**src/rtl/serial_period_meter.sv**
```systemverilog
// ---------------------------------------------------------------------------
// serial_period_meter
//
// Measures the period and high time, in clock cycles, of a serial bitstream
// between consecutive rising edges. Each completed measurement is presented
// with a one-cycle strobe, and a lock flag rises once the waveform has
// repeated itself for LOCK_COUNT consecutive measurements.
//
// Parameters:
//   CNT_WIDTH   width of the period/high counters and outputs (default 8)
//   LOCK_COUNT  consecutive matching measurements needed for lock (1..15)
//
// Ports:
//   clock         in   single clock, shared with the shift register
//   reset_n       in   asynchronous active-low reset
//   clear         in   synchronous clear, same effect as reset
//   sample_in     in   serial input (shift register output)
//   period_out    out  last measured period in cycles
//   high_out      out  last measured high time in cycles
//   period_valid  out  one-cycle strobe when new period/high are presented
//   overflow      out  one-cycle strobe when the period counter saturates
//   locked        out  waveform stable for LOCK_COUNT consecutive matches
//
// Build option:
//   SERIAL_PERIOD_METER_DUTY_EN  when defined, the high-time counter is built,
//   high_out reports the high time and lock compares period and high time.
//   When undefined, high_out is tied to 0 and lock compares period only.
// ---------------------------------------------------------------------------
module serial_period_meter #(
   parameter int CNT_WIDTH  = 8,
   parameter int LOCK_COUNT = 2
) (
   input  logic                 clock,
   input  logic                 reset_n,
   input  logic                 clear,
   input  logic                 sample_in,
   output logic [CNT_WIDTH-1:0] period_out,
   output logic [CNT_WIDTH-1:0] high_out,
   output logic                 period_valid,
   output logic                 overflow,
   output logic                 locked
);

   localparam logic [0:0] ST_IDLE    = 1'b0;
   localparam logic [0:0] ST_MEASURE = 1'b1;

   localparam logic [CNT_WIDTH-1:0] CNT_MAX = '1;
   localparam logic [CNT_WIDTH-1:0] CNT_ONE = {{(CNT_WIDTH-1){1'b0}}, 1'b1};
   localparam logic [3:0]           LOCK_TARGET = 4'(LOCK_COUNT);

   logic [0:0]           state_reg;
   logic                 prev_reg;
   logic [CNT_WIDTH-1:0] cnt_reg;
   logic                 ovf_flag_reg;
   logic [3:0]           match_reg;
   logic                 have_ref_reg;
   logic [CNT_WIDTH-1:0] ref_period_reg;
   logic                 rise;
   logic                 same;

   assign rise   = sample_in & ~prev_reg;
   assign locked = (match_reg >= LOCK_TARGET);

`ifdef SERIAL_PERIOD_METER_DUTY_EN
   logic [CNT_WIDTH-1:0] hcnt_reg;
   logic [CNT_WIDTH-1:0] ref_high_reg;
   logic [CNT_WIDTH-1:0] high_reg;

   assign high_out = high_reg;
   assign same     = (cnt_reg == ref_period_reg) && (hcnt_reg == ref_high_reg);

   // High-time counter and its reference. It restarts at 1 on every edge
   // because the edge cycle itself is a high cycle of the new period.
   always_ff @(posedge clock or negedge reset_n) begin
      if (!reset_n) begin
         hcnt_reg     <= '0;
         ref_high_reg <= '0;
         high_reg     <= '0;
      end else if (clear) begin
         hcnt_reg     <= '0;
         ref_high_reg <= '0;
         high_reg     <= '0;
      end else if (rise) begin
         if (state_reg == ST_MEASURE && !ovf_flag_reg) begin
            high_reg     <= hcnt_reg;
            ref_high_reg <= hcnt_reg;
         end
         hcnt_reg <= CNT_ONE;
      end else if (state_reg == ST_MEASURE && sample_in && hcnt_reg != CNT_MAX) begin
         hcnt_reg <= hcnt_reg + CNT_ONE;
      end
   end
`else
   assign high_out = '0;
   assign same     = (cnt_reg == ref_period_reg);
`endif

   always_ff @(posedge clock or negedge reset_n) begin
      if (!reset_n) begin
         state_reg      <= ST_IDLE;
         prev_reg       <= 1'b1;
         cnt_reg        <= '0;
         ovf_flag_reg   <= 1'b0;
         match_reg      <= '0;
         have_ref_reg   <= 1'b0;
         ref_period_reg <= '0;
         period_out     <= '0;
         period_valid   <= 1'b0;
         overflow       <= 1'b0;
      end else if (clear) begin
         // prev returns to 1 so an edge coinciding with clear is lost.
         state_reg      <= ST_IDLE;
         prev_reg       <= 1'b1;
         cnt_reg        <= '0;
         ovf_flag_reg   <= 1'b0;
         match_reg      <= '0;
         have_ref_reg   <= 1'b0;
         ref_period_reg <= '0;
         period_out     <= '0;
         period_valid   <= 1'b0;
         overflow       <= 1'b0;
      end else begin
         prev_reg     <= sample_in;
         period_valid <= 1'b0;
         overflow     <= 1'b0;
         case (state_reg)
            ST_IDLE: begin
               if (rise) begin
                  state_reg    <= ST_MEASURE;
                  cnt_reg      <= CNT_ONE;
                  ovf_flag_reg <= 1'b0;
               end
            end
            ST_MEASURE: begin
               if (rise) begin
                  // An edge while the counter sits at its maximum still
                  // reports: the period is exactly CNT_MAX cycles.
                  if (!ovf_flag_reg) begin
                     period_out     <= cnt_reg;
                     period_valid   <= 1'b1;
                     ref_period_reg <= cnt_reg;
                     if (!have_ref_reg) begin
                        have_ref_reg <= 1'b1;
                        match_reg    <= '0;
                     end else if (same) begin
                        if (match_reg < LOCK_TARGET)
                           match_reg <= match_reg + 4'd1;
                     end else begin
                        match_reg <= '0;
                     end
                  end
                  cnt_reg      <= CNT_ONE;
                  ovf_flag_reg <= 1'b0;
               end else if (cnt_reg == CNT_MAX) begin
                  // Counter already saturated and the period keeps going:
                  // this measurement can no longer be represented.
                  if (!ovf_flag_reg) begin
                     overflow     <= 1'b1;
                     ovf_flag_reg <= 1'b1;
                     match_reg    <= '0;
                  end
               end else begin
                  cnt_reg <= cnt_reg + CNT_ONE;
               end
            end
            default: state_reg <= ST_IDLE;
         endcase
      end
   end

endmodule
```
**config.mk**
```make
export PLATFORM = ihp-sg13g2
export DESIGN_NAME = serial_period_meter
export DESIGN_NICKNAME = d
export VERILOG_FILES = /design/src/rtl/serial_period_meter.sv
export SDC_FILE = /design/constraint.sdc
export NUM_CORES = 1
export LEC_CHECK = 0
export ABC_CLOCK_PERIOD_IN_PS = 1300
export BUFFER_PORTS_ARGS = -buffer_cell sg13g2_buf_2
export CELL_PAD_IN_SITES_DETAIL_PLACEMENT = 0
export CELL_PAD_IN_SITES_GLOBAL_PLACEMENT = 2
export CORE_MARGIN = 20
export CORE_UTILIZATION = 37
export DETAILED_ROUTE_END_ITERATION = 10
export PLACE_DENSITY = 0.82
export SYNTH_ARGS = -nofsm -noshare
export SYNTH_HDL_FRONTEND = slang
export SYNTH_SLANG_ARGS = --single-unit
```
**constraint.sdc**
```tcl
create_clock -name clock -period 1.3 [get_ports clock]
set_input_delay 0.13 -clock clock [delete_from_list [all_inputs] [get_ports clock]]
set_output_delay 0.13 -clock clock [all_outputs]
set_load 0.01 [all_outputs]
```
==> flow_metrics.env, run 1 <==
export IMPL_ir_drop_v=0.001660
export IMPL_worst_hold_slack_ns=0.05083
export IMPL_die_x_um=117.8
export IMPL_min_period_ns=1.101
export IMPL_cp_slowest_cell="dfrbpq_1"
export IMPL_yosys_area_top_type="dfrbpq_1"
export IMPL_worst_pin_slew_ns=0.2278
export IMPL_powerDensity_mw_per_mm2=598.1
export IMPL_grt_use_metal4_pct=0
export IMPL_synth_top_cells_by_count="dfrbpq_1, inv_1, xnor2_1"
export IMPL_start_util_pct=40.31
export IMPL_grt_ovfl_total=0
export IMPL_cp_endpoint="match_reg[0]$_DFFE_PN0P_"
export IMPL_cp_arrival_ns=1.18
export IMPL_avgSynthCellArea_sq_um=18.19
export IMPL_crit_start="cnt_reg[5]$_DFFE_PN0P_"
export IMPL_grt_pass1_vias=905
export IMPL_via_per_inst=5.857
export IMPL_die_y_um=117.8
export IMPL_cts_reportedPaths_clkPinSlew_ns=0.05
export IMPL_final_net_count=151
export IMPL_cts_setup_buffers=0
export IMPL_final_area_sq_mm=0.002451
export IMPL_hp_start="sample_in"
export IMPL_setup_viol=0
export IMPL_r2r_start="cnt_reg[5]$_DFFE_PN0P_"
export IMPL_ys_seq_area_share_pct=56.94
export IMPL_antenna_left=0
export IMPL_drc=0
export IMPL_gp_congestion=0.5102
export IMPL_max_freq_mhz=908.0
export IMPL_top_usage_layer="Metal2"
export IMPL_path_cells="xnor2_1 > nand4_1 > or4_1 > nor3_1 > nand2b_1"
export IMPL_yosysTopAreaCellShare_pct=56.94
export IMPL_r2r_end="match_reg[0]$_DFFE_PN0P_"
export IMPL_finClkSkew_ns=0.007756
export IMPL_syn_area_sq_mm=0.002237
export IMPL_cts_max_level=2
export IMPL_drive_gt1_share_pct=16.33
export IMPL_grt_total_usage_pct=3.883
export IMPL_finalCritPeriodShare_pct=84.72
export IMPL_placed_area_sq_mm=0.002368
export IMPL_cp_num_buf_inv=0
export IMPL_dp_hpwl_mm=2.812
export IMPL_vias=861
export IMPL_synthToLayoutAreaGrowth_pct=9.570
export IMPL_drtPass1Iterations=4
export IMPL_grt_max_degree=9
export IMPL_grt_antenna_before_repair=0
export IMPL_drv_fanout=0
export IMPL_rsz0062_at_grt="false"
export IMPL_cpLargestDelayFamily="simple AND/OR/NAND/NOR gates"
export IMPL_rows=19
export IMPL_cts_repair_resize_count=0
export IMPL_fin_tns_setup_ns=0
export IMPL_cts_root_buf="buf_4"
export IMPL_cellLeakagePower_uw=0.2017
export IMPL_synth_seq_cells=26
export IMPL_finalHoldViolations=0
export IMPL_max_slew_margin_pct=90.92
export IMPL_ys_types=28
export IMPL_nWellTaps=0
export IMPL_io_buffers=14
export IMPL_synth_area_top_cells="dfrbpq_1, xnor2_1, a22oi_1"
export IMPL_r2r_cells=5
export IMPL_path_max_fanout=7
export IMPL_status="complete, no violations"
export IMPL_yosys_warnings=1
export IMPL_cts_sinks=26
export IMPL_drv_slew=0
export IMPL_crit_cells=5
export IMPL_drt_iter0_drc=44
export IMPL_critPathLaunchType="flop"
export IMPL_cap_violations=0
export IMPL_cp_required_ns=1.38
export IMPL_cp_slowest_stage_delay_ns=0.27
export IMPL_hold_path_class="input pin to flop"
export IMPL_yosysMostFrequentCell="dfrbpq_1"
export IMPL_routed_wl_mm=3.659
export IMPL_metal3_usage_pct=5.879
export IMPL_synth_ff_type="dfrbpq_1"
export IMPL_holdBufCountCts=0
export IMPL_clk_latency_ns=0.20
export IMPL_cts_tree="done"
export IMPL_metal2_usage_pct=10.20
export IMPL_grt_pass1_wl_mm=5.832
export IMPL_clock_path_buffers=2
export IMPL_routedWlPerCell_um=24.89
export IMPL_core_area_sq_mm=0.005550
export IMPL_netlist_instances=123
export IMPL_antennaDiodeCount=0
export IMPL_cts_buffers=5
export IMPL_dieArea_sq_mm=0.01387
export IMPL_ff2ff_setup_slack_ns=0.20
export IMPL_worst_setup_path_end_kind="flop"
export IMPL_crit_type="flop to flop"
export IMPL_io_pins=23
-- metrics by stage --
step	worst slack, ns	cells	total power (uW)	util [%]
global placement	0.2388	140	1159	42.66
global route	0.08583	147	1511	44.16
floorplan	0.3498	130	1139	-
CTS	0.1928	147	1475	44.16
finish	0.1987	147	1466	44.16
detailed placement	0.2307	140	1159	42.66
-- kinds of logic (layout without fill, tap and decap cells) --
group                  count (synthesis)  after routing  share of synthesized area, %
other                                  1              8                        0.3245
buffers and inverters                 21             38                         6.732
AND/OR/NAND/NOR                       43             43                         18.98
AO/OA/AOI/OAI                         19             19                         8.585
XOR/XNOR                              13             13                         8.436
flip-flops                            26             26                         56.94
-- report_power, final --
group          internal (uW)  switching (uW)
logic                   14.4            38.3
clock network            147             174
registers               1090            6.34
-- final cells by class --
class                           count  area [sq um]
Tie cell                            8         58.06
Timing Repair Buffer               20         170.6
Clock inverter                      2         10.89
Sequential cell                    26          1274
Inverter                           11         59.88
Multi-Input combinational cell     75         805.6
Fill cell                         338          3099
Clock buffer                        5         72.58
-- worst min-delay path by stage --
stage | endpoint | cells after the start
2_1_floorplan | cnt_reg[0]$_DFFE_PN0P_ | 1
3_3_place_gp | prev_reg$_DFF_PN1_ | 2
3_5_place_dp | prev_reg$_DFF_PN1_ | 2
4_1_cts | prev_reg$_DFF_PN1_ | 2
5_1_grt | prev_reg$_DFF_PN1_ | 2
6_report | prev_reg$_DFF_PN1_ | 2
-- worst reg2reg max path: stages, from the launching register on --
cell      delay [ns]
dfrbpq_1        0.27
xnor2_1         0.13
nand4_1         0.20
or4_1           0.20
nor3_1          0.08
nand2b_1        0.09
-- metal layers --
metal	wire, um	part of all wire (%)
Metal3	1593	44
Metal5	0	0
Metal4	38	1.0
Metal2	2027	55
-- placed cells by master (no fill, tap or decap), types with 2 or more instances in the layout --
cell       n
nand2b_1   6
inv_1     13
nand2_1    2
nand4_1    4
buf_4      5
buf_1      6
o21ai_1    3
a22oi_1    8
nor2b_1    4
dfrbpq_1  26
nor2_1     8
and4_1     3
a21oi_1    7
nand2_2    2
xnor2_1   10
tielo      8
xor2_1     3
nor3_1     5
buf_2     14
nor4_1     2
(Power assumes the default switching activity.)
==> inputs of run 2 (changes only) <==
- ABC_CLOCK_PERIOD_IN_PS: 1300 -> 1000
- CORE_UTILIZATION: 37 -> 33
- PLACE_DENSITY: 0.82 -> 0.77
- clock period: 1.3 -> 1 ns (I/O delays scaled with it)
==> flow_metrics.env, run 2 (synthesis results as in run 1) <==
export IMPL_cp_slowest_cell="dfrbpq_1"
export IMPL_hold_depth=2
export IMPL_path_common_cell="o21ai_1"
export IMPL_ff2ff_setup_slack_ns=-0.02
export IMPL_setup_viol=3
export IMPL_drv_fanout=0
export IMPL_die_x_um=122.3
export IMPL_crit_type="flop to flop"
export IMPL_holdBufCountCts=0
export IMPL_worst_setup_path_end_kind="flop"
export IMPL_antennaDiodeCount=0
export IMPL_dp_hpwl_mm=3.167
export IMPL_worst_pin_slew_ns=0.2319
export IMPL_clk_latency_ns=0.20
export IMPL_most_common_layout_cells="buf_1, dfrbpq_1, buf_2"
export IMPL_status="finished, violations left"
export IMPL_cp_num_buf_inv=1
export IMPL_routed_wl_mm=4.057
export IMPL_drv_slew=0
export IMPL_finalCritPeriodShare_pct=102.2
export IMPL_post_route_util_pct=41.41
export IMPL_path_cells="nand4_1 > buf_2 > nor2_2 > o21ai_1 > o21ai_1 > nor2b_1"
export IMPL_cts_sinks=26
export IMPL_cap_violations=0
export IMPL_cellLeakagePower_uw=0.2492
export IMPL_r2r_cells=6
export IMPL_path_max_fanout=5
export IMPL_final_common_cell="buf_1"
export IMPL_grt_antenna_before_repair=0
export IMPL_grt_pass1_vias=1033
export IMPL_start_util_pct=34.34
export IMPL_clock_path_buffers=2
export IMPL_drtPass1Iterations=4
export IMPL_hp_start="sample_in"
export IMPL_grt_total_usage_pct=3.961
export IMPL_rows=21
export IMPL_cts_reportedPaths_clkPinSlew_ns=0.05
export IMPL_nWellTaps=0
export IMPL_grt_ovfl_total=0
export IMPL_critPathLaunchType="flop"
export IMPL_violations="negative setup slack"
export IMPL_drc=0
export IMPL_powerDensity_mw_per_mm2=711.2
export IMPL_cp_required_ns=1.08
export IMPL_fin_cells=173
export IMPL_die_y_um=122.3
export IMPL_max_slew_margin_pct=90.75
export IMPL_r2r_start="cnt_reg[4]$_DFFE_PN0P_"
export IMPL_worst_slack_ns=-0.02212
export IMPL_cpLargestDelayFamily="simple AND/OR/NAND/NOR gates"
export IMPL_max_freq_mhz=978.4
export IMPL_cp_slowest_stage_delay_ns=0.25
export IMPL_dp_cells=160
export IMPL_finalHoldViolations=0
export IMPL_crit_cells=6
export IMPL_drt_iter0_drc=54
export IMPL_hold_path_class="input pin to flop"
export IMPL_gp_congestion=0.4735
export IMPL_min_period_ns=1.022
export IMPL_grt_pass1_wl_mm=6.307
export IMPL_cts_max_level=2
export IMPL_dieArea_sq_mm=0.01497
export IMPL_finClkSkew_ns=0.001611
export IMPL_grt_max_degree=9
export IMPL_rsz0062_at_grt="true"
export IMPL_cts_buffers=5
export IMPL_io_buffers=14
export IMPL_hold_end="prev_reg$_DFF_PN1_"
export IMPL_io_pins=23
export IMPL_synthToLayoutAreaGrowth_pct=20.60
export IMPL_ir_drop_v=0.006284
export IMPL_vias=996
export IMPL_routedWlPerCell_um=23.45
export IMPL_antenna_left=0
export IMPL_cp_arrival_ns=1.10
export IMPL_dp_slack_ns=-0.02835
export IMPL_fin_tns_setup_ns=-0.03250
export IMPL_drive_gt1_share_pct=23.12
export IMPL_cts_root_buf="buf_4"
export IMPL_final_net_count=177
export IMPL_core_area_sq_mm=0.006516
export IMPL_via_per_inst=5.757
export IMPL_n_fill_cell=409
export IMPL_r2r_end="match_reg[1]$_DFFE_PN0P_"
export IMPL_cts_tree="done"
==> run 2: cell types whose count changed in the layout (fill, tap and decap cells not counted) <==
| cell | before | now |
|---|---|---|
| a21oi_1 | 7 | 6 |
| buf_1 | 6 | 26 |
| buf_2 | 14 | 19 |
| buf_8 | 0 | 1 |
| dfrbpq_1 | 26 | 19 |
| a21oi_2 | 1 | 2 |
| dfrbpq_2 | 0 | 7 |
| nor3_1 | 5 | 3 |
| nor3_2 | 1 | 3 |
==> run 2: report_power, final <==
group	internal, uW	switching (uW)
clock network	191	224
registers	1410	5.17
logic	27.1	57.7
total	1630	286
==> run 2: how the worst max path moves through the flow <==
stage | start | endpoint | slack [ns]
floorplan | cnt_reg[0]$_DFFE_PN0P_ | cnt_reg[5]$_DFFE_PN0P_ | 0.05
global placement | cnt_reg[0]$_DFFE_PN0P_ | cnt_reg[3]$_DFFE_PN0P_ | 0.002
detailed placement | cnt_reg[0]$_DFFE_PN0P_ | cnt_reg[3]$_DFFE_PN0P_ | -0.03
CTS | cnt_reg[6]$_DFFE_PN0P_ | match_reg[0]$_DFFE_PN0P_ | 0.002
global route | cnt_reg[4]$_DFFE_PN0P_ | match_reg[1]$_DFFE_PN0P_ | -0.10
finish | cnt_reg[4]$_DFFE_PN0P_ | match_reg[1]$_DFFE_PN0P_ | -0.02
==> run 2: what timing repair did <==
| action | in CTS | in global routing |
|---|---|---|
| pin swaps | 5 | 9 |
| setup endpoints to repair | 7 | 11 |
| gates resized for setup | 5 | 6 |
| setup buffers | 4 | 2 |
| cloned | 0 | 0 |
==> run 2: cell type report <==
cell class / count / area [sq um] / share of cell area, %
Clock buffer: 5 / 72.58 / 2.690
Clock inverter: 2 / 10.89 / 0.4035
Inverter: 11 / 59.88 / 2.219
Multi-Input combinational cell: 75 / 825.6 / 30.60
Sequential cell: 26 / 1286 / 47.68
Tie cell: 8 / 58.06 / 2.152
Timing Repair Buffer: 46 / 384.7 / 14.26
==> run 2: layer usage <==
layer   global-route usage (%)  part of all wire (%)  wire length [um]  up-vias
Metal3                   6.486                    44              1793       22
Metal4                       0                   2.0                83        0
Metal2                   9.737                    54              2180      449
Metal1                       -                     -                 -      525
Metal5                       0                     0                 0        -
==> run 2: metrics by stage <==
| stage | power (uW) | cell area (sq um) | hold slack, ns |
|---|---|---|---|
| after CTS | 1927 | 2656 | 0.02200 |
| after detailed placement | 1516 | 2531 | 0.2343 |
| after global placement | 1515 | 2531 | 0.2265 |
| final | 1919 | 2698 | 0.03090 |
| after global routing | 1968 | 2698 | 0.01454 |
| after floorplan | 1481 | 2288 | 0.1527 |
==> inputs of run 3 (changes only) <==
- ABC_CLOCK_PERIOD_IN_PS: 1000 -> 800
- CTS_CLUSTER_SIZE: default -> 8
- clock period: 1 -> 0.8 ns (I/O delays scaled with it)
==> flow_metrics.env, run 3 (synthesis results as in run 1) <==
export IMPL_status="finished, violations left"
export IMPL_violations="negative setup slack"
export IMPL_cpLargestDelayFamily="simple AND/OR/NAND/NOR gates"
export IMPL_grt_antenna_before_repair=0
export IMPL_final_common_cell="buf_1"
export IMPL_io_buffers=14
export IMPL_crit_type="flop to flop"
export IMPL_p_total_uw=2445
export IMPL_routed_wl_mm=4.453
export IMPL_nWellTaps=0
export IMPL_cp_arrival_ns=1.05
export IMPL_grt_ovfl_total=0
export IMPL_dp_slack_ns=-0.2063
export IMPL_drv_fanout=0
export IMPL_cap_violations=0
export IMPL_setup_viol=23
export IMPL_worst_slack_ns=-0.1791
export IMPL_powerDensity_mw_per_mm2=815.1
export IMPL_drv_slew=0
export IMPL_final_net_count=206
export IMPL_cts_max_level=2
export IMPL_grt_total_usage_pct=4.439
export IMPL_min_period_ns=0.9791
export IMPL_cts_root_buf="buf_4"
export IMPL_worst_pin_slew_ns=0.2247
export IMPL_drive_gt1_share_pct=29.56
export IMPL_cellLeakagePower_uw=0.2309
export IMPL_path_max_fanout=5
export IMPL_start_util_pct=34.34
export IMPL_synthToLayoutAreaGrowth_pct=34.06
export IMPL_drt_iter0_drc=56
export IMPL_antennaDiodeCount=0
export IMPL_dp_cells=182
export IMPL_clock_path_buffers=2
export IMPL_cts_sinks=26
export IMPL_rows=21
export IMPL_placed_area_sq_mm=0.002718
export IMPL_cts_reportedPaths_clkPinSlew_ns=0.05
export IMPL_drtPass1Iterations=4
export IMPL_finalCritPeriodShare_pct=122.4
export IMPL_cp_slowest_cell="dfrbpq_2"
export IMPL_cp_slowest_stage_delay_ns=0.22
export IMPL_via_per_inst=5.286
export IMPL_cp_num_buf_inv=0
export IMPL_clk_latency_ns=0.20
export IMPL_cts_buffers=5
export IMPL_grt_max_degree=9
export IMPL_dieArea_sq_mm=0.01497
export IMPL_most_common_layout_cells="buf_1, buf_2, dfrbpq_1"
export IMPL_hold_path_class="input pin to flop"
export IMPL_worst_setup_path_end_kind="flop"
export IMPL_ir_drop_v=0.007795
export IMPL_grt_pass1_vias=1134
export IMPL_critPathLaunchType="flop"
export IMPL_finClkSkew_ns=0.004778
export IMPL_die_x_um=122.3
export IMPL_max_freq_mhz=1021
export IMPL_max_slew_margin_pct=91.04
export IMPL_core_area_sq_mm=0.006516
export IMPL_cts_tree="done"
export IMPL_die_y_um=122.3
export IMPL_finalHoldViolations=0
export IMPL_fin_cells=203
export IMPL_rsz0062_at_grt="true"
export IMPL_grt_pass1_wl_mm=7.020
export IMPL_path_common_cell="o21ai_1"
export IMPL_path_cells="nand4_1 > nor2_2 > o21ai_1 > o21ai_1 > nor2b_1"
export IMPL_cp_required_ns=0.87
export IMPL_gp_congestion=0.4960
export IMPL_routedWlPerCell_um=21.94
export IMPL_antenna_left=0
export IMPL_final_area_sq_mm=0.002999
export IMPL_drc=0
export IMPL_vias=1073
export IMPL_dp_hpwl_mm=3.303
export IMPL_io_pins=23
## run 3: timing repair
item                       4_1_cts  5_1_grt
setup buffers                   11        5
cloned                           0        0
pin swaps                       20       13
setup endpoints to repair       23       23
hold buffers                     0        0
resized for setup               13        8
## run 3: layer usage
| layer | vias to the layer above | routed length (um) | GRT usage (%) |
|---|---|---|---|
| Metal1 | 582 | - | - |
| Metal2 | 483 | 2452 | 10.94 |
| Metal3 | 8 | 1959 | 7.250 |
| Metal4 | 0 | 41 | 0 |
| Metal5 | - | 0 | 0 |
## run 3: final timing paths
kind                                     startpoint                       endpoint  slack, ns  depth (start not counted)
hold / removal                            sample_in             prev_reg$_DFF_PN1_       0.06                          3
min in group asynchronous                   reset_n         cnt_reg[3]$_DFFE_PN0P_       0.12                          1
setup reg to reg             cnt_reg[4]$_DFFE_PN0P_       match_reg[1]$_DFFE_PN0P_      -0.18                          5
setup / recovery             cnt_reg[4]$_DFFE_PN0P_       match_reg[1]$_DFFE_PN0P_      -0.18                          5
hold reg to reg            match_reg[3]$_DFFE_PN0P_       match_reg[3]$_DFFE_PN0P_       0.29                          1
max in group asynchronous                   reset_n  ref_period_reg[6]$_DFFE_PN0P_       0.44                          2
## run 3: area by class of cell
cell class	instances	area, sq um
fillers	404	3516
flip-flops and latches	26	1295
multi-input cells	75	867.3
repair buffers	75	627.8
clock buffers	6	79.83
inverters	11	59.88
tie cells	8	58.06
clock inverters	2	10.89
## run 3: per-stage QoR
step	hold WS (ns)	TNS, ns	utilization, %
global placement	0.2642	-1.506	41.72
global route	0.04534	-3.271	46.03
detailed placement	0.2693	-1.743	41.72
finish	0.06308	-1.966	46.03
floorplan	0.1327	-0.4963	-
CTS	0.06170	-1.917	45.31
## run 3: worst min-delay path, cell delays in order
cell and delay, ns:
buf_2 0.06, buf_1 0.06, nor2_1 0.03
## run 3: report_power, final
group / internal [uW] / switching (uW)
combinational: 50.9 / 79.6
clock: 253 / 286
sequential: 1770 / 6.59
